$ cat config.mk
export PLATFORM = asap7
export DESIGN_NAME = sseg_scan_mux
export DESIGN_NICKNAME = d
export VERILOG_FILES = /design/src/rtl/sseg_pkg.sv /design/src/rtl/sseg_hex_decoder.sv /design/src/rtl/sseg_scan_mux.sv
export SDC_FILE = /design/constraint.sdc
export NUM_CORES = 1
export LEC_CHECK = 0
export ABC_AREA = 1
export BUFFER_PORTS_ARGS = -buffer_cell BUFx2_ASAP7_75t_R
export CORE_MARGIN = 0.5
export CORE_UTILIZATION = 40
export CORNER = TC
export DETAILED_ROUTE_END_ITERATION = 6
export HOLD_SLACK_MARGIN = 12.0
export PLACE_DENSITY = 0.61
export REMOVE_ABC_BUFFERS = 1
export SETUP_SLACK_MARGIN = 2.0
export SLEW_MARGIN = 20
export SYNTH_ARGS = -nofsm -noshare
export SYNTH_HDL_FRONTEND = slang
export SYNTH_SLANG_ARGS = --single-unit
$ cat constraint.sdc
# times in ps, capacitances in fF
create_clock -name clk -period 985 [get_ports clk]
set_clock_uncertainty 5 [all_clocks]
set_input_delay 0 -clock clk [delete_from_list [all_inputs] [get_ports clk]]
set_output_delay 0 -clock clk [all_outputs]
set_load 2 [all_outputs]
$ cat src/rtl/sseg_pkg.sv
// Shared encodings for the seven-segment scan multiplexer: hex glyph table,
// blank encodings and segment bit positions {dp,g,f,e,d,c,b,a}.
package sseg_pkg;

  localparam int SEG_A  = 0;
  localparam int SEG_B  = 1;
  localparam int SEG_C  = 2;
  localparam int SEG_D  = 3;
  localparam int SEG_E  = 4;
  localparam int SEG_F  = 5;
  localparam int SEG_G  = 6;
  localparam int SEG_DP = 7;

  localparam int MAX_DIGITS = 16;

  localparam logic [7:0]            SEG_OFF    = 8'hFF;
  localparam logic [MAX_DIGITS-1:0] ANODES_OFF = 16'hFFFF;

  // Active-low glyphs with the decimal point off; entry 0 is the rightmost element.
  localparam logic [15:0][7:0] HEX_TABLE = {
    8'h8E, 8'h86, 8'hA1, 8'hC6, 8'h83, 8'h88, 8'h90, 8'h80,
    8'hF8, 8'h82, 8'h92, 8'h99, 8'hB0, 8'hA4, 8'hF9, 8'hC0
  };

  typedef enum logic {
    DRIVE_BLANK = 1'b0,
    DRIVE_DIGIT = 1'b1
  } drive_t;

  function automatic logic [6:0] hex_to_seg(input logic [3:0] nibble);
    logic [7:0] glyph;
    glyph = HEX_TABLE[nibble];
    return glyph[SEG_G:SEG_A];
  endfunction

endpackage

$ cat src/rtl/sseg_hex_decoder.sv
// Combinational nibble to active-low seven-segment lookup (segments g..a).
module sseg_hex_decoder
  import sseg_pkg::*;
(
  input  logic [3:0] nibble,
  output logic [6:0] seg
);

  always_comb begin
    seg = hex_to_seg(nibble);
  end

endmodule

$ cat src/rtl/sseg_scan_mux.sv
// Double-buffered seven-segment scan multiplexer for common-anode displays.
// Optional build macro SSEG_DIM_EN adds a 4-bit brightness input (PWM per slot).
module sseg_scan_mux
  import sseg_pkg::*;
#(
  parameter int NUM_DIGITS  = 8,
  parameter int REFRESH_DIV = 100000
)
(
  input  logic                    clk,
  input  logic                    reset,
  input  logic [4*NUM_DIGITS-1:0] digits,
  input  logic [NUM_DIGITS-1:0]   dp,
  input  logic [NUM_DIGITS-1:0]   digit_en,
`ifdef SSEG_DIM_EN
  input  logic [3:0]              bright,
`endif
  input  logic                    load,
  output logic [NUM_DIGITS-1:0]   an,
  output logic [7:0]              sseg,
  output logic                    frame_tick
);

  localparam int PW       = (REFRESH_DIV > 1) ? $clog2(REFRESH_DIV) : 1;
  localparam int IW       = $clog2(NUM_DIGITS);
  localparam int DIM_STEP = REFRESH_DIV / 16;

  logic [PW-1:0] prescaler_reg, prescaler_next;
  logic [IW-1:0] index_reg, index_next;
  logic          slot_tick;
  logic          frame_wrap;
  logic          wrap_d_reg;
  logic          frame_tick_reg;

  logic [4*NUM_DIGITS-1:0] stage_digits_reg, act_digits_reg;
  logic [NUM_DIGITS-1:0]   stage_dp_reg,     act_dp_reg;
  logic [NUM_DIGITS-1:0]   stage_en_reg,     act_en_reg;
  logic                    pending_reg;

  logic [NUM_DIGITS-1:0] sel_onehot;
  logic [3:0]            cur_nibble;
  logic                  cur_dp;
  logic                  cur_en;
  logic [6:0]            cur_seg;
  logic                  in_window;
  drive_t                drive_mode;

  logic [NUM_DIGITS-1:0] an_reg, an_next;
  logic [7:0]            sseg_reg, sseg_next;

  // ---------------- slot prescaler and digit index ----------------
  assign slot_tick  = (prescaler_reg == PW'(REFRESH_DIV - 1));
  assign frame_wrap = slot_tick && (index_reg == IW'(NUM_DIGITS - 1));

  always_comb begin
    prescaler_next = prescaler_reg + PW'(1);
    index_next     = index_reg;
    if (slot_tick) begin
      prescaler_next = '0;
      index_next     = (index_reg == IW'(NUM_DIGITS - 1)) ? '0 : index_reg + IW'(1);
    end
  end

  always_ff @(posedge clk or negedge reset) begin
    if (!reset) begin
      prescaler_reg <= '0;
      index_reg     <= '0;
    end else begin
      prescaler_reg <= prescaler_next;
      index_reg     <= index_next;
    end
  end

  // ---------------- staging / active double buffer ----------------
  // A load landing on the wrap itself bypasses staging so it is not lost for a frame.
  always_ff @(posedge clk or negedge reset) begin
    if (!reset) begin
      stage_digits_reg <= '0;
      stage_dp_reg     <= '0;
      stage_en_reg     <= '0;
      act_digits_reg   <= '0;
      act_dp_reg       <= '0;
      act_en_reg       <= '0;
      pending_reg      <= 1'b0;
    end else begin
      if (load) begin
        stage_digits_reg <= digits;
        stage_dp_reg     <= dp;
        stage_en_reg     <= digit_en;
      end
      if (frame_wrap && load) begin
        act_digits_reg <= digits;
        act_dp_reg     <= dp;
        act_en_reg     <= digit_en;
        pending_reg    <= 1'b0;
      end else if (frame_wrap && pending_reg) begin
        act_digits_reg <= stage_digits_reg;
        act_dp_reg     <= stage_dp_reg;
        act_en_reg     <= stage_en_reg;
        pending_reg    <= 1'b0;
      end else if (load) begin
        pending_reg <= 1'b1;
      end
    end
  end

`ifdef SSEG_DIM_EN
  logic [3:0]  stage_bright_reg, act_bright_reg;
  logic [31:0] window_len;

  always_ff @(posedge clk or negedge reset) begin
    if (!reset) begin
      stage_bright_reg <= '0;
      act_bright_reg   <= '0;
    end else begin
      if (load) begin
        stage_bright_reg <= bright;
      end
      if (frame_wrap && load) begin
        act_bright_reg <= bright;
      end else if (frame_wrap && pending_reg) begin
        act_bright_reg <= stage_bright_reg;
      end
    end
  end

  // Full brightness is forced so a REFRESH_DIV that is not a multiple of 16 still lights the whole slot.
  always_comb begin
    window_len = (32'(act_bright_reg) + 32'd1) * 32'(DIM_STEP);
    in_window  = (act_bright_reg == 4'hF) || (32'(prescaler_reg) < window_len);
  end
`else
  assign in_window = 1'b1;
`endif

  // ---------------- current digit selection ----------------
  for (genvar gi = 0; gi < NUM_DIGITS; gi++) begin : g_sel
    assign sel_onehot[gi] = (index_reg == IW'(gi));
  end

  always_comb begin
    cur_nibble = '0;
    for (int i = 0; i < NUM_DIGITS; i++) begin
      if (sel_onehot[i]) begin
        cur_nibble = act_digits_reg[4*i +: 4];
      end
    end
  end

  assign cur_dp = |(act_dp_reg & sel_onehot);
  assign cur_en = |(act_en_reg & sel_onehot);

  sseg_hex_decoder u_hex_decoder (
    .nibble (cur_nibble),
    .seg    (cur_seg)
  );

  // ---------------- registered output stage ----------------
  always_comb begin
    drive_mode = (cur_en && in_window) ? DRIVE_DIGIT : DRIVE_BLANK;
    an_next    = ANODES_OFF[NUM_DIGITS-1:0];
    sseg_next  = SEG_OFF;
    if (drive_mode == DRIVE_DIGIT) begin
      an_next   = ~sel_onehot;
      sseg_next = {~cur_dp, cur_seg};
    end
  end

  // frame_tick is delayed twice so it lines up with digit 0 reaching the pins.
  always_ff @(posedge clk or negedge reset) begin
    if (!reset) begin
      an_reg         <= ANODES_OFF[NUM_DIGITS-1:0];
      sseg_reg       <= SEG_OFF;
      wrap_d_reg     <= 1'b0;
      frame_tick_reg <= 1'b0;
    end else begin
      an_reg         <= an_next;
      sseg_reg       <= sseg_next;
      wrap_d_reg     <= frame_wrap;
      frame_tick_reg <= wrap_d_reg;
    end
  end

  assign an         = an_reg;
  assign sseg       = sseg_reg;
  assign frame_tick = frame_tick_reg;

endmodule

=== Word-level counts from Yosys, hierarchy flattened ===
Memory sizes are Yosys's and may differ from the RTL's.
Index checks and enable logic that the tools add are counted.

* Register bits after elaboration: 135
* ROM bits: 128
* Output and inout bits: 17
* Memories: 1

{| class="wikitable"
|+ Memories
! memory !! words !! bits a word !! rd ports !! clocked after memory_dff !! wr ports !! RTL line !! source
|-
| (name not given) || 16 || 8 || 1 || 0 || 0 || sseg_pkg.sv:32 || <nowiki>glyph = HEX_TABLE[nibble];</nowiki>
|}

* $add $sub $neg: 2
* Order comparisons: 1
* Equality and inequality tests: 8
* Mux-type cells: 23
* Bitwise gates (word level): 4
* Reductions and logical operators: 8

{| class="wikitable"
|+ Operators by type and width
! cell !! number
|-
| $mux 32 || 2
|-
| $mux 8 || 6
|-
| $mux 4 || 8
|-
| $add 17x1->17 const B || 1
|-
| $eq 17x17->1 const B || 1
|-
| $mux 17 || 1
|-
| $and 8x8->8 || 2
|-
| $reduce_or 8->1 || 2
|-
| $eq 3x3->1 const B || 4
|-
| $not 8->8 || 1
|-
| $mux 7 || 1
|-
| $eq 3x2->1 const B || 2
|-
| $lt 4x5->1 const B || 1
|-
| $mux 1 || 4
|-
| $add 3x1->3 const B || 1
|-
| $eq 3x1->1 const B || 1
|-
| $logic_and 1x1->1 || 3
|-
| $logic_not 3->1 || 1
|-
| $mux 3 || 1
|-
| $reduce_bool 3->1 || 1
|-
| $reduce_bool 2->1 || 1
|-
| $not 1->1 || 1
|}

=== Longest topological paths before layout ===
Gate-level depths: netlist of the first run.

* Depth in word-level cells: 12
* Gate-level depth with buffers: 12

=== Hierarchy ===
Synthesis of the first run repeated with hierarchy kept, for this count alone.

* Cell total of the unflattened synthesis: 653
* Area, all modules: 100.719 um^2

{| class="wikitable"
|+ By module, submodules not included
! module !! times used !! cells an instance !! area each (um^2) !! sequential area each (um^2)
|-
| sseg_scan_mux || 1 || 616 || 96.243 || 51.176
|-
| sseg_hex_decoder || 1 || 37 || 4.476 || 0.000
|}

=== Least setup slack after synthesis of the first run ===
No wires, ideal clock.

* Path kind: register -> register
* From: register index_reg[2]
* To: register sseg_reg[3], in the netlist sseg[3]
* Library setup time: 21.6 ps
* Data arrival time: 301.5 ps
* Data required time: 958.4 ps
* Slack: 656.9 ps
* Stages on the path, launching flop included: 11
* Path through: DFFASRHQNx1 > INVx3 > BUFx3 > NAND3x1 > NAND2x1 > NOR2x1 > NAND2x1 > AOI21x1 > NAND2x1 > NAND2x1 > NAND2x1

* Longest elaborated chain between the ends: 12
* Elaborated cells on any way between the ends: 22

{| class="wikitable"
|+ RTL lines
! what !! RTL line !! source
|-
| start: declaration || sseg_scan_mux.sv:29 || <nowiki>logic [IW-1:0] index_reg, index_next;</nowiki>
|-
| start signal: assignment || sseg_scan_mux.sv:70 || <nowiki>index_reg <= index_next;</nowiki>
|-
| $logic_not 3->1 || sseg_scan_mux.sv:138 || <nowiki>assign sel_onehot[gi] = (index_reg == IW'(gi));</nowiki>
|-
| $mux 4 (8 in series) || sseg_scan_mux.sv:144 || <nowiki>if (sel_onehot[i]) begin</nowiki>
|-
| $mem_v2 16x8 || - ||
|-
| $mux 7 (implied by the code) || sseg_pkg.sv:32 ||
|-
| $mux 8 * || sseg_scan_mux.sv:163 || <nowiki>if (drive_mode == DRIVE_DIGIT) begin</nowiki>
|-
| net sseg_next[3] || sseg_scan_mux.sv:49 || <nowiki>logic [7:0] sseg_reg, sseg_next;</nowiki>
|-
| end signal: assignment || sseg_scan_mux.sv:178 || <nowiki>sseg_reg <= sseg_next;</nowiki>
|-
| end: declaration || sseg_scan_mux.sv:49 ||
|}

The timed path passes the listed nets; every way through them passes the cells marked *. The select of a mux whose other input is x is not followed.
A chain may end at the register's enable or synchronous reset.

=== Worst setup path after layout of the first run ===
* From: register index_reg[0]
* To: register act_digits_reg[29]

* Longest elaborated chain between the ends: 4
* Elaborated cells on any way between the ends: 6

{| class="wikitable"
|+ RTL lines
! what !! RTL line !! source
|-
| $eq 3x3->1 * || sseg_scan_mux.sv:53 || <nowiki>assign frame_wrap = slot_tick && (index_reg == IW'(NUM_DIGITS - 1));</nowiki>
|-
| $logic_and 1x1->1 * || sseg_scan_mux.sv:53 ||
|-
| $logic_and 1x1->1, on equally long branches || sseg_scan_mux.sv:91, sseg_scan_mux.sv:96 ||
|-
| $mux 32 or $reduce_bool 2->1 (tied branches) || - ||
|-
| end signal: assignment || sseg_scan_mux.sv:92 || <nowiki>act_digits_reg <= digits;</nowiki>
|-
| end signal: assignment || sseg_scan_mux.sv:97 || <nowiki>act_digits_reg <= stage_digits_reg;</nowiki>
|-
| end: declaration || sseg_scan_mux.sv:35 || <nowiki>logic [4*NUM_DIGITS-1:0] stage_digits_reg, act_digits_reg;</nowiki>
|}

Every way passes the cells marked *; elsewhere a longest branch is shown, timed or not.

==> results of run 1 <==
[cell usage in the layout (no fill, tap or decap), types with 4 or more instances in the layout]
cell type / synthesis / final
BUFx2: 24 / 343
DFFASRHQNx1: 135 / 135
TIEHIx1: 1 / 135
NOR2x1: 125 / 125
INVx1: 100 / 100
NAND2x1: 85 / 85
OAI21x1: 67 / 67
AO21x1: 55 / 55
AOI21x1: 38 / 38
AND4x1: 30 / 30
NAND3x1: 20 / 20
BUFx10: 0 / 19
OR2x2: 16 / 16
NOR3x1: 12 / 12
AND2x2: 10 / 10
XOR2x2: 10 / 10
NOR2x2: 9 / 9
OA21x2: 8 / 8
NAND2x2: 7 / 7
OR3x1: 7 / 7
INVx3: 3 / 6
AND3x1: 6 / 6
BUFx3: 1 / 6
NAND3x2: 4 / 4
BUFx8: 0 / 4
[final cells by class]
cell class / count / area [um^2]
Clock buffer: 27 / 4.80
Clock inverter: 5 / 0.394
Fill cell: 1595 / 132
Inverter: 105 / 4.74
Multi-Input combinational cell: 515 / 53.8
Sequential cell: 135 / 51.2
Tap cell: 124 / 3.62
Tie cell: 135 / 5.90
Timing Repair Buffer: 348 / 25.6
[kinds of logic after synthesis]
kind of cell / synth area share, %
AND/OR/NAND/NOR: 29.4
AO/OA/AOI/OAI: 16.3
buffers and inverters: 8.00
flip-flops: 44.9
XOR/XNOR: 1.41
other: 0.0383
[worst register-to-register path: cells and delay by family, from the launching register on]
kind / cells / stage delay (ps)
AO/OA/AOI/OAI: 2 / 62
buffers and inverters: 3 / 174
flip-flops: 1 / 116
AND/OR/NAND/NOR: 4 / 203
[metal layers]
| metal | vias to the layer above | track usage [%] | share of wire [%] |
|---|---|---|---|
| M5 | 0 | 1.65 | 1.4 |
| M6 | 0 | 0 | 0 |
| M2 | 4453 | 20.5 | 44 |
| M7 | - | 0 | 0 |
| M1 | 3325 | - | - |
| M4 | 37 | 1.97 | 5.5 |
| M3 | 269 | 16.5 | 49 |
[how the worst max path moves through the flow]
| stage | endpoint | cells after the start |
|---|---|---|
| floorplan | act_digits_reg[0] | 8 |
| global placement | act_digits_reg[21] | 8 |
| detailed placement | act_digits_reg[27] | 8 |
| CTS | act_digits_reg[29] | 9 |
| global route | act_digits_reg[13] | 9 |
| finish | act_digits_reg[29] | 9 |
[per-stage QoR]
step | instances | util [%] | hold WS (ps)
final | 1394 | 53.2 | 14.3
after global routing | 1394 | 53.2 | 12.6
after CTS | 1344 | 51.9 | -19.8
after detailed placement | 1087 | 44.2 | 20.5
after global placement | 1087 | 44.2 | 20.7
after floorplan | 890 | - | -31.7
[power by group through the flow]
stage / logic [uW] / registers (uW) / clock network, uW
final: 50.3 / 130 / 163
after global routing: 53.5 / 130 / 171
after CTS: 46.6 / 130 / 166
after detailed placement: 29.8 / 133 / 0
after global placement: 29.8 / 133 / 0
after floorplan: 17.3 / 133 / 0
==> impl_results.md, run 1 <==
* Status: finished, final reports clean
* Clk pin slew, worst setup/hold paths at 15 ps
* Total Power at around 340 uW
* Clock Sinks at 135
* Routed M2 length at approximately 930 um
* Relative slew margins at 31.7%
* Setup WS pre-CTS at 448 ps
* Chip Height at 17.9 um
* First-pass GRT wire length at 3.49 mm
* Setup crit end kind: flop
* Logic gate share of total power at 14.6%
* H-Tree Depth at 4
* Initial DRC count at 134
* Routed length on M3 at roughly 1.0 mm
* Hold Path Class: input port to flop
* Number of iterations in the first detailed-routing pass at 3
* R2r endpoint: act_digits_reg[29]
* Worst-path cell with the longest stage delay: DFFASRHQNx1
* Most common cell in the netlist: DFFASRHQNx1
* VDD IR max at between 0.0009 and 0.001 V
* Startpoint Class: flop
* Post-CTS Setup Inserts at 0
* Max Cap Violations at 0
* P_leak at ~0.11 uW
* R2r setup slk at 406 ps
* Core Region at 282 um^2
* Mapped Cells at 796
* Worst Tran Pin Value at 219 ps
* Vias in the first global route at 7,440
* Worst r2r src: index_reg[0]
* Final net count at 1,308
* Clock buffer count from CTS at 17
* Synth-to-Final Area Change at 31.5%
* GRT overflow at 0
* Worst-case reg-to-reg path depth at 9
* Critical path class: flop to flop
* Floorplan die width at 17.9 um
* Crit path from: index_reg[0]
* Synth top cells by count: DFFASRHQNx1 (135), NOR2x1 (125), INVx1 (100)
* Final worst slack at 406 ps
* Yosys reg bits at 135
* Reg power frac at 37.9%
* Synth top area share at 44.9%
* Worst Hold Depth at 5
* Final Max Slew Viols at 0
* Routed length on M4 at 117 um
* Post-DR vias/cell at between 5 and 6
* Final hold viol count at 0
* Clock power share at a little under half
* Synth top area cells: DFFASRHQNx1 (45%), NOR2x1 (9.6%), OAI21x1 (6.8%)
* Main synth FF type: DFFASRHQNx1
* Synth area leader: DFFASRHQNx1
* FP Rows at 62
* Seq/Total Area, Yosys at between 40% and 50%
* Net Sw Frac at 26.6%
* Largest net degree at the start of global routing at 67
* Final period util at 58.8%
* Fin area at around 150 um^2
* Synth cell types at 33
* WL per Instance at 1.52 um
* Clock tree buffer depth at 2
* Power per cell area at about 2300 nW/um^2
* Clock Root Buffer: BUFx4
* Number of setup violations in the final report at 0
* Post-DP Area at 125 um^2
* CP Data Required Time at ~1000 ps
* Synthesized cell area at approximately 110 um^2
* DRC errors left at 0
* Die ar. at 320 um^2
* Gr usage total at 8.28%
* Crit-path max cell delay at 116 ps
* DR vias at 8,084
* NetSw at 91.5 uW
* Setup TNS at 0 ps
* Ys async rst share at 100%
* Final wirelength at between 2 and 2.5 mm
* Post-route minimum period at 579 ps
* Synth warn at 1
* CP Max Fanout at 61
* Worst Path Arrival at 638 ps
* Inserted Diodes at 0
* Unrepaired setup endpoints after global routing: no
* Starting Density at 40.5%
* Most frequent CP cell: NAND2x2
* Clock latency on the worst-skew pair at ~84 ps
* Peak Freq at between 1500 and 2000 MHz
* Hold Startpoint: load
* Internal Pwr Total at 252 uW
* Syn Area/Cell at around 0.14 um^2
* Layout cell share with drive strength beyond 1 at 35.4%
* Post-route ant nets at 0
* CTS tree: built
* I/O pin count at 68
* CP top delay family: buffers and inverters
* GP Congestion at 0.534
* Cts hold-fix bufs at 225
* Hold endpoint: stage_digits_reg[16]
* Number of port buffers at 67
* CP bufs+invs at 3
* Detailed Place HPWL at about 1.4 mm
* Crit-path cells: NOR2x2, NAND2x2, INVx3, NAND2x2, AOI21x1, INVx4, NAND2x1, OAI21x1, BUFx2
No activity file was read; power rests on OpenSTA's default activity.
==> inputs of run 2 (changes only) <==
--- a/config.mk
+++ b/config.mk
@@ -5,14 +5,14 @@
 export SDC_FILE = /design/constraint.sdc
 export NUM_CORES = 1
 export LEC_CHECK = 0
-export ABC_AREA = 1
+export ABC_AREA = 0
 export BUFFER_PORTS_ARGS = -buffer_cell BUFx2_ASAP7_75t_R
 export CORE_MARGIN = 0.5
 export CORE_UTILIZATION = 40
 export CORNER = TC
 export DETAILED_ROUTE_END_ITERATION = 6
 export HOLD_SLACK_MARGIN = 12.0
-export PLACE_DENSITY = 0.61
+export PLACE_DENSITY = 0.64
 export REMOVE_ABC_BUFFERS = 1
 export SETUP_SLACK_MARGIN = 2.0
 export SLEW_MARGIN = 20
==> constraint.sdc (replaced) <==
# times in ps, capacitances in fF
create_clock -name clk -period 510 [get_ports clk]
set_clock_uncertainty 5 [all_clocks]
set_input_delay 0 -clock clk [delete_from_list [all_inputs] [get_ports clk]]
set_output_delay 0 -clock clk [all_outputs]
set_load 2 [all_outputs]
==> run 2 against run 1 <==
Net effect:
- critical path depth shrank 1
- maximum frequency grew 41%
- clock power grew 93%
- register-to-register slack lost 310 ps
- cell count shrank 15%
- core utilization grew 3.0 points
- first-iteration DRC count grew 32%
- routed wire length shrank 13%
==> impl_results.md, run 2 <==
* Synth top area cells: DFFASRHQNx1 (54%), AO21x1 (8.6%), NOR2x1 (8.1%)
* Most frequent cells in the layout: BUFx2 (314), DFFASRHQNx1 (135), TIEHIx1 (135)
* DRC errors left at 0 (unchanged)
* Post-DR vias/cell at 6.01 (+3.6%)
* R2r setup slk at 100 ps (-306 ps)
* Clock tree buffer depth at 2 (unchanged)
* Startpoint Class: flop
* Detailed Place HPWL at 1.10 mm (-19%)
* Clock Sinks at 135 (unchanged)
* Hold Path Class: input port to asynchronous set/reset pin
* Post-route minimum period at 410 ps (-169 ps)
* Final net count at 1,110 (-15%)
* CP Data Required Time at 569 ps (-474 ps)
* Post-route ant nets at 0 (unchanged)
* Setup WS pre-CTS at 109 ps (-339 ps)
* Clk pin slew, worst setup/hold paths at 16 ps (+2 ps)
* Floorplan die width at 16.3 um (-8.6%)
* Final worst slack at 99.5 ps (-306 ps)
* Main synth FF type: DFFASRHQNx1
* Power per cell area at 5080 nW/um^2 (+120%)
* Layout cell share with drive strength beyond 1 at 42.4% (+7.0 points)
* Status: finished, final reports clean
* Crit path from: prescaler_reg[0]
* Clock Root Buffer: BUFx4
* Clock buffer count from CTS at 17 (unchanged)
* Unrepaired setup endpoints after global routing: no
* Number of iterations in the first detailed-routing pass at 4 (+1)
* CP Max Fanout at 50 (-18%)
* R2r endpoint: act_digits_reg[4]
* Clock latency on the worst-skew pair at 85 ps (about the same)
* Gr usage total at 8.48% (+0.20 points)
* Final Max Slew Viols at 0 (unchanged)
* I/O pin count at 68 (unchanged)
* GRT overflow at 0 (unchanged)
* Worst-case reg-to-reg path depth at 8 (-1)
* Final hold viol count at 0 (unchanged)
* Worst Path Arrival at 469 ps (-168 ps)
* Worst Tran Pin Value at 231 ps (+12.8 ps)
* Relative slew margins at 27.7% (-4.0 points)
* Synthesized cell area at 94.2 um^2 (-17%)
* Final period util at 80.5% (+22 points)
* Setup crit end kind: flop
* Synth top area share at 54.3% (+9.5 points)
* Post-Place Cells at 902 (-17%)
* Die ar. at 267 um^2 (-16%)
* Inserted Diodes at 0 (unchanged)
* H-Tree Depth at 4 (unchanged)
* Chip Height at 16.3 um (-8.6%)
* Worst r2r src: prescaler_reg[0]
* Post-CTS Setup Inserts at 0 (unchanged)
* Max Cap Violations at 0 (unchanged)
* DR vias at 7,116 (-12%)
* Peak Freq at 2440 MHz (+41%)
* First-pass GRT wire length at 2.95 mm (-15%)
* Worst Setup EP: act_digits_reg[4]
* GP Congestion at 0.529 (-0.97%)
* Most common cell in the netlist: DFFASRHQNx1
* Total Power at 660 uW (+92%)
* Filler Cell Count at 1,263 (-21%)
* Final wirelength at 1.83 mm (-13%)
* Number of port buffers at 67 (unchanged)
* Ys async rst share at 100% (unchanged)
* Starting Density at 40.8% (+0.32 points)
* Initial DRC count at 177 (+32%)
* Number of setup violations in the final report at 0 (unchanged)
* Synth top cells by count: DFFASRHQNx1 (135), AO21x1 (93), NOR2x1 (87)
* Commonest non-fill, non-tap cell in the layout: BUFx2
* VDD IR max at 0.00226 V (+150%)
* Critical path class: flop to flop
* P_leak at 0.102 uW (-11%)
* Core Region at 231 um^2 (-18%)
* Yosys reg bits at 135 (unchanged)
* Synth-to-Final Area Change at 37.9%
* WHS at 15.1 ps (+0.769 ps)
* Seq/Total Area, Yosys at 54.3% (+9.5 points)
* FP Rows at 56 (-9.7%)
* WL per Instance at 1.55 um (+1.9%)
* Synth area leader: DFFASRHQNx1
* Largest net degree at the start of global routing at 96 (+43%)
* Mapped Cells at 618 (-22%)
* Finished Layout Cells at 1,184 (-15%)
* CTS tree: built
* Synth cell types at 26 (-21%)
* Vias in the first global route at 6,509 (-13%)
* Synth warn at 1 (unchanged)
* Syn Area/Cell at 0.152 um^2 (+6.4%)
[run 2: changes by cell type after synthesis, sizes merged, moves of 8 or more]
cell / before / now
INV: 105 / 38
NOR3: 12 / 2
NAND2: 92 / 59
NAND3: 24 / 0
OR2: 16 / 8
AOI21: 38 / 3
OR3: 7 / 23
OA211: 1 / 10
AND4: 30 / 6
OA21: 8 / 52
OR4: 1 / 11
NOR2: 134 / 87
AO21: 55 / 93
OAI21: 67 / 7
[run 2: timing repair]
action	4_1_cts	5_1_grt
endpoints found under the setup margin	0	0
hold buffers	189	61
hold endpoints to repair	160	61
[run 2: kinds of logic after synthesis]
| logic type | Yosys count | share of synthesized area (%) |
|---|---|---|
| compound gates | 172 | 17.8 |
| xor+xnor | 11 | 1.87 |
| simple gates | 220 | 21.0 |
| buf+inv | 78 | 4.86 |
| fa+ha+maj | 1 | 0.139 |
| other cells | 1 | 0.0464 |
| flops | 135 | 54.3 |
[run 2: stage by stage]
step / cell area, um^2 / TNS (ps) / utilization [%]
6_report: 130 / 0 / 56.2
2_1_floorplan: 97.2 / -7245 / -
3_3_place_gp: 106 / 0 / 46.0
3_5_place_dp: 106 / 0 / 46.0
5_1_grt: 130 / 0 / 56.2
4_1_cts: 125 / 0 / 54.3
[run 2: critical path, stage by stage (launching register included)]
cell	delay (ps)
DFFASRHQNx1	77
OR3x1	42
OR2x2	30
NOR2x1	16
AND4x1	63
NAND2x1	20
BUFx3	58
NAND2x1	31
OA21x2	26
[run 2: layout make-up]
class                   count  area (um^2)  area share, %
clock buffers              23         4.45           3.42
clock inverters             9        0.773          0.595
inverters                  38         1.66           1.28
multi-input cells         404         38.4           29.6
flip-flops and latches    135         51.2           39.4
well taps                 112         3.27           2.51
tie cells                 135         5.90           4.54
repair buffers            328         24.3           18.7
[run 2: how the worst min path moves through the flow]
stage | from | to | cells past startpoint
after global placement | digits[22] | stage_digits_reg[22] | 2
after floorplan | reset | an[0] | 0
after detailed placement | digits[22] | stage_digits_reg[22] | 2
final | reset | stage_dp_reg[4] | 6
after CTS | digits[3] | stage_digits_reg[3] | 5
after global routing | digit_en[2] | stage_en_reg[2] | 7
[run 2: metal layers]
metal	wire [um]	share of wire (%)	global-route usage, %	vias to the layer above
M7	0	0	0	-
M3	940	51	17.1	302
M4	121	6.6	2.32	45
M2	742	41	20.4	3960
M1	-	-	-	2809
M5	26	1.4	1.71	0
M6	0	0	0	0
[run 2: where the power goes]
group / internal [uW] / switching [uW] / leakage (uW)
Combinational: 50.3 / 39.7 / 0.0707
Clock: 186 / 129 / 0.00743
Sequential: 248 / 7.17 / 0.0242
==> inputs of run 3 (changes only) <==
--- a/config.mk
+++ b/config.mk
@@ -12,7 +12,7 @@
 export CORNER = TC
 export DETAILED_ROUTE_END_ITERATION = 6
 export HOLD_SLACK_MARGIN = 12.0
-export PLACE_DENSITY = 0.64
+export PLACE_DENSITY = 0.61
 export REMOVE_ABC_BUFFERS = 1
 export SETUP_SLACK_MARGIN = 2.0
 export SLEW_MARGIN = 20
==> constraint.sdc (replaced) <==
# times in ps, capacitances in fF
create_clock -name clk -period 420 [get_ports clk]
set_clock_uncertainty 5 [all_clocks]
set_input_delay 0 -clock clk [delete_from_list [all_inputs] [get_ports clk]]
set_output_delay 0 -clock clk [all_outputs]
set_load 2 [all_outputs]
==> run 3 against run 2 <==
Net effect:
- global-route usage is essentially flat
- design area grew 0.37%
- sequential share of layout area shrank 0.15 points
- hold slack lost 7.4 ps
- total power grew 21%
- combinational power grew 21%
- die area is the same
- first-iteration DRC count grew 27%
- non-clock buffer count grew 2
- register-to-register slack lost 70 ps
- sequential power grew 22%
- critical endpoint is now prescaler_reg[15]
- largest power group unchanged
==> impl_results.md, run 3 (same netlist as run 2, synthesis figures left out) <==
* Post-Place Cells at 904 (+0.22%)
* WL per Instance at 1.53 um (-0.93%)
* Die ar. at 267 um^2 (unchanged)
* Clk pin slew, worst setup/hold paths at 15 ps (about the same)
* Floorplan die width at 16.3 um (unchanged)
* Worst Tran Pin Value at 168 ps (-63.5 ps)
* CP Max Fanout at 5 (-90%)
* Vias in the first global route at 6,489 (-0.31%)
* Clock latency on the worst-skew pair at 83 ps (about the same)
* First-pass GRT wire length at 2.97 mm (+0.78%)
* Total Power at 801 uW (+21%)
* Number of setup violations in the final report at 0 (unchanged)
* Setup TNS at 0 ps (unchanged)
* Worst r2r src: prescaler_reg[1]
* Power per cell area at 6140 nW/um^2 (+21%)
* Filler Cell Count at 1,238 (-2.0%)
* Post-DR vias/cell at 5.92 (-1.5%)
* Fin area at 130 um^2 (+0.37%)
* GRT overflow at 0 (unchanged)
* Startpoint Class: flop
* Post-route ant nets at 0 (unchanged)
* Detailed Place HPWL at 1.12 mm (+2.1%)
* Inserted Diodes at 0 (unchanged)
* Area of the multi-input gates at 38.4 um^2 (unchanged)
* R2r setup slk at 29 ps (-70 ps)
* DRC errors left at 0 (unchanged)
* Setup crit end kind: flop
* Number of iterations in the first detailed-routing pass at 4 (unchanged)
* Number of port buffers at 67 (unchanged)
* Worst Path Arrival at 449 ps (-21 ps)
* Most frequent cells in the layout: BUFx2 (315), DFFASRHQNx1 (135), TIEHIx1 (135)
* Clock Sinks at 135 (unchanged)
* CP Data Required Time at 478 ps (-91 ps)
* Largest net degree at the start of global routing at 95 (-1.0%)
* Synth-to-Final Area Change at 38.4%
* Critical path class: flop to flop
* Final hold viol count at 0 (unchanged)
* Clock tree buffer depth at 2 (unchanged)
* Chip Height at 16.3 um (unchanged)
* Post-layout util at 56.4% (+0.21 points)
* Commonest non-fill, non-tap cell in the layout: BUFx2
* Layout cell share with drive strength beyond 1 at 42.6% (+0.11 points)
* I/O pin count at 68 (unchanged)
* Post-route minimum period at 391 ps (-19.5 ps)
* Starting Density at 40.8% (unchanged)
* Final period util at 93.1% (+13 points)
* P_leak at 0.104 uW (+1.5%)
* Crit path from: prescaler_reg[1]
* Hold Path Class: input port to asynchronous set/reset pin
* Core Region at 231 um^2 (unchanged)
* DR vias at 7,020 (-1.3%)
* Relative slew margins at 47.5% (+20 points)
* Cts hold-fix bufs at 189 (unchanged)
* VDD IR max at 0.00269 V (+19%)
* Sequential standard cell area at 51.2 um^2 (unchanged)
* Worst-case reg-to-reg path depth at 7 (-1)
* Final Max Slew Viols at 0 (unchanged)
* Max Cap Violations at 0 (unchanged)
* Final net count at 1,112 (+0.18%)
* Final wirelength at 1.82 mm (-0.76%)
* Worst Setup EP: prescaler_reg[15]
* Finished Layout Cells at 1,186 (+0.17%)
* R2r endpoint: prescaler_reg[15]
* Clock Root Buffer: BUFx4
* Gr usage total at 8.52% (+0.037 points)
* GP Congestion at 0.535 (+1.2%)
* FP Rows at 56 (unchanged)
* Status: finished, final reports clean
* Initial DRC count at 225 (+27%)
* H-Tree Depth at 4 (unchanged)
* CTS tree: built
* Clock buffer count from CTS at 17 (unchanged)
* Post-CTS Setup Inserts at 0 (unchanged)
* Unrepaired setup endpoints after global routing: no
* Peak Freq at 2560 MHz (+5.0%)
* Post-DP Area at 107 um^2 (+0.49%)
## run 3: how the worst min path moves through the flow
stage	start	to	depth (start not counted)	slack (ps)
CTS	load	pending_reg	3	-46
detailed placement	digits[16]	stage_digits_reg[16]	2	21
finish	reset	stage_digits_reg[15]	6	8
global route	reset	stage_digits_reg[15]	6	10
floorplan	reset	an[0]	0	-32
global placement	digits[11]	stage_digits_reg[11]	2	20
## run 3: metrics by stage
step / hold slack (ps) / setup slack (ps)
6_report: 7.65 / 29.1
5_1_grt: 9.63 / 21.5
4_1_cts: -45.6 / 29.9
3_5_place_dp: 20.5 / 36.1
3_3_place_gp: 20.5 / 41.3
2_1_floorplan: -31.7 / -257
## run 3: area by class of cell
| class | count | area share, % |
|---|---|---|
| clock buffer | 23 | 3.40 |
| tap | 112 | 2.50 |
| sequential | 135 | 39.2 |
| tie | 135 | 4.53 |
| clock inverter | 9 | 0.570 |
| timing repair buffer | 330 | 19.0 |
| inverter | 38 | 1.27 |
| multi-input combinational | 404 | 29.5 |
## run 3: worst max-delay path: stages (launching register included)
cell,delay [ps]
DFFASRHQNx1,73
OR5x1,66
OR4x1,46
OR5x1,59
OR3x1,40
OR2x2,31
XNOR2x2,29
AND2x2,19
## run 3: routing by layer
metal	vias up	routed length, um	GRT usage (%)
M3	288	951	18.0
M1	2813	-	-
M2	3870	722	19.8
M4	49	102	1.77
M6	0	0	0
M5	0	39	2.06
M7	-	0	0
## run 3: power by group
group          leakage, uW  switching [uW]  total (uW)  internal (uW)
Combinational       0.0723            47.7         109           61.0
Sequential          0.0242            8.70         310            301
Clock              0.00741             157         382            225
Total                0.104             213         801            587
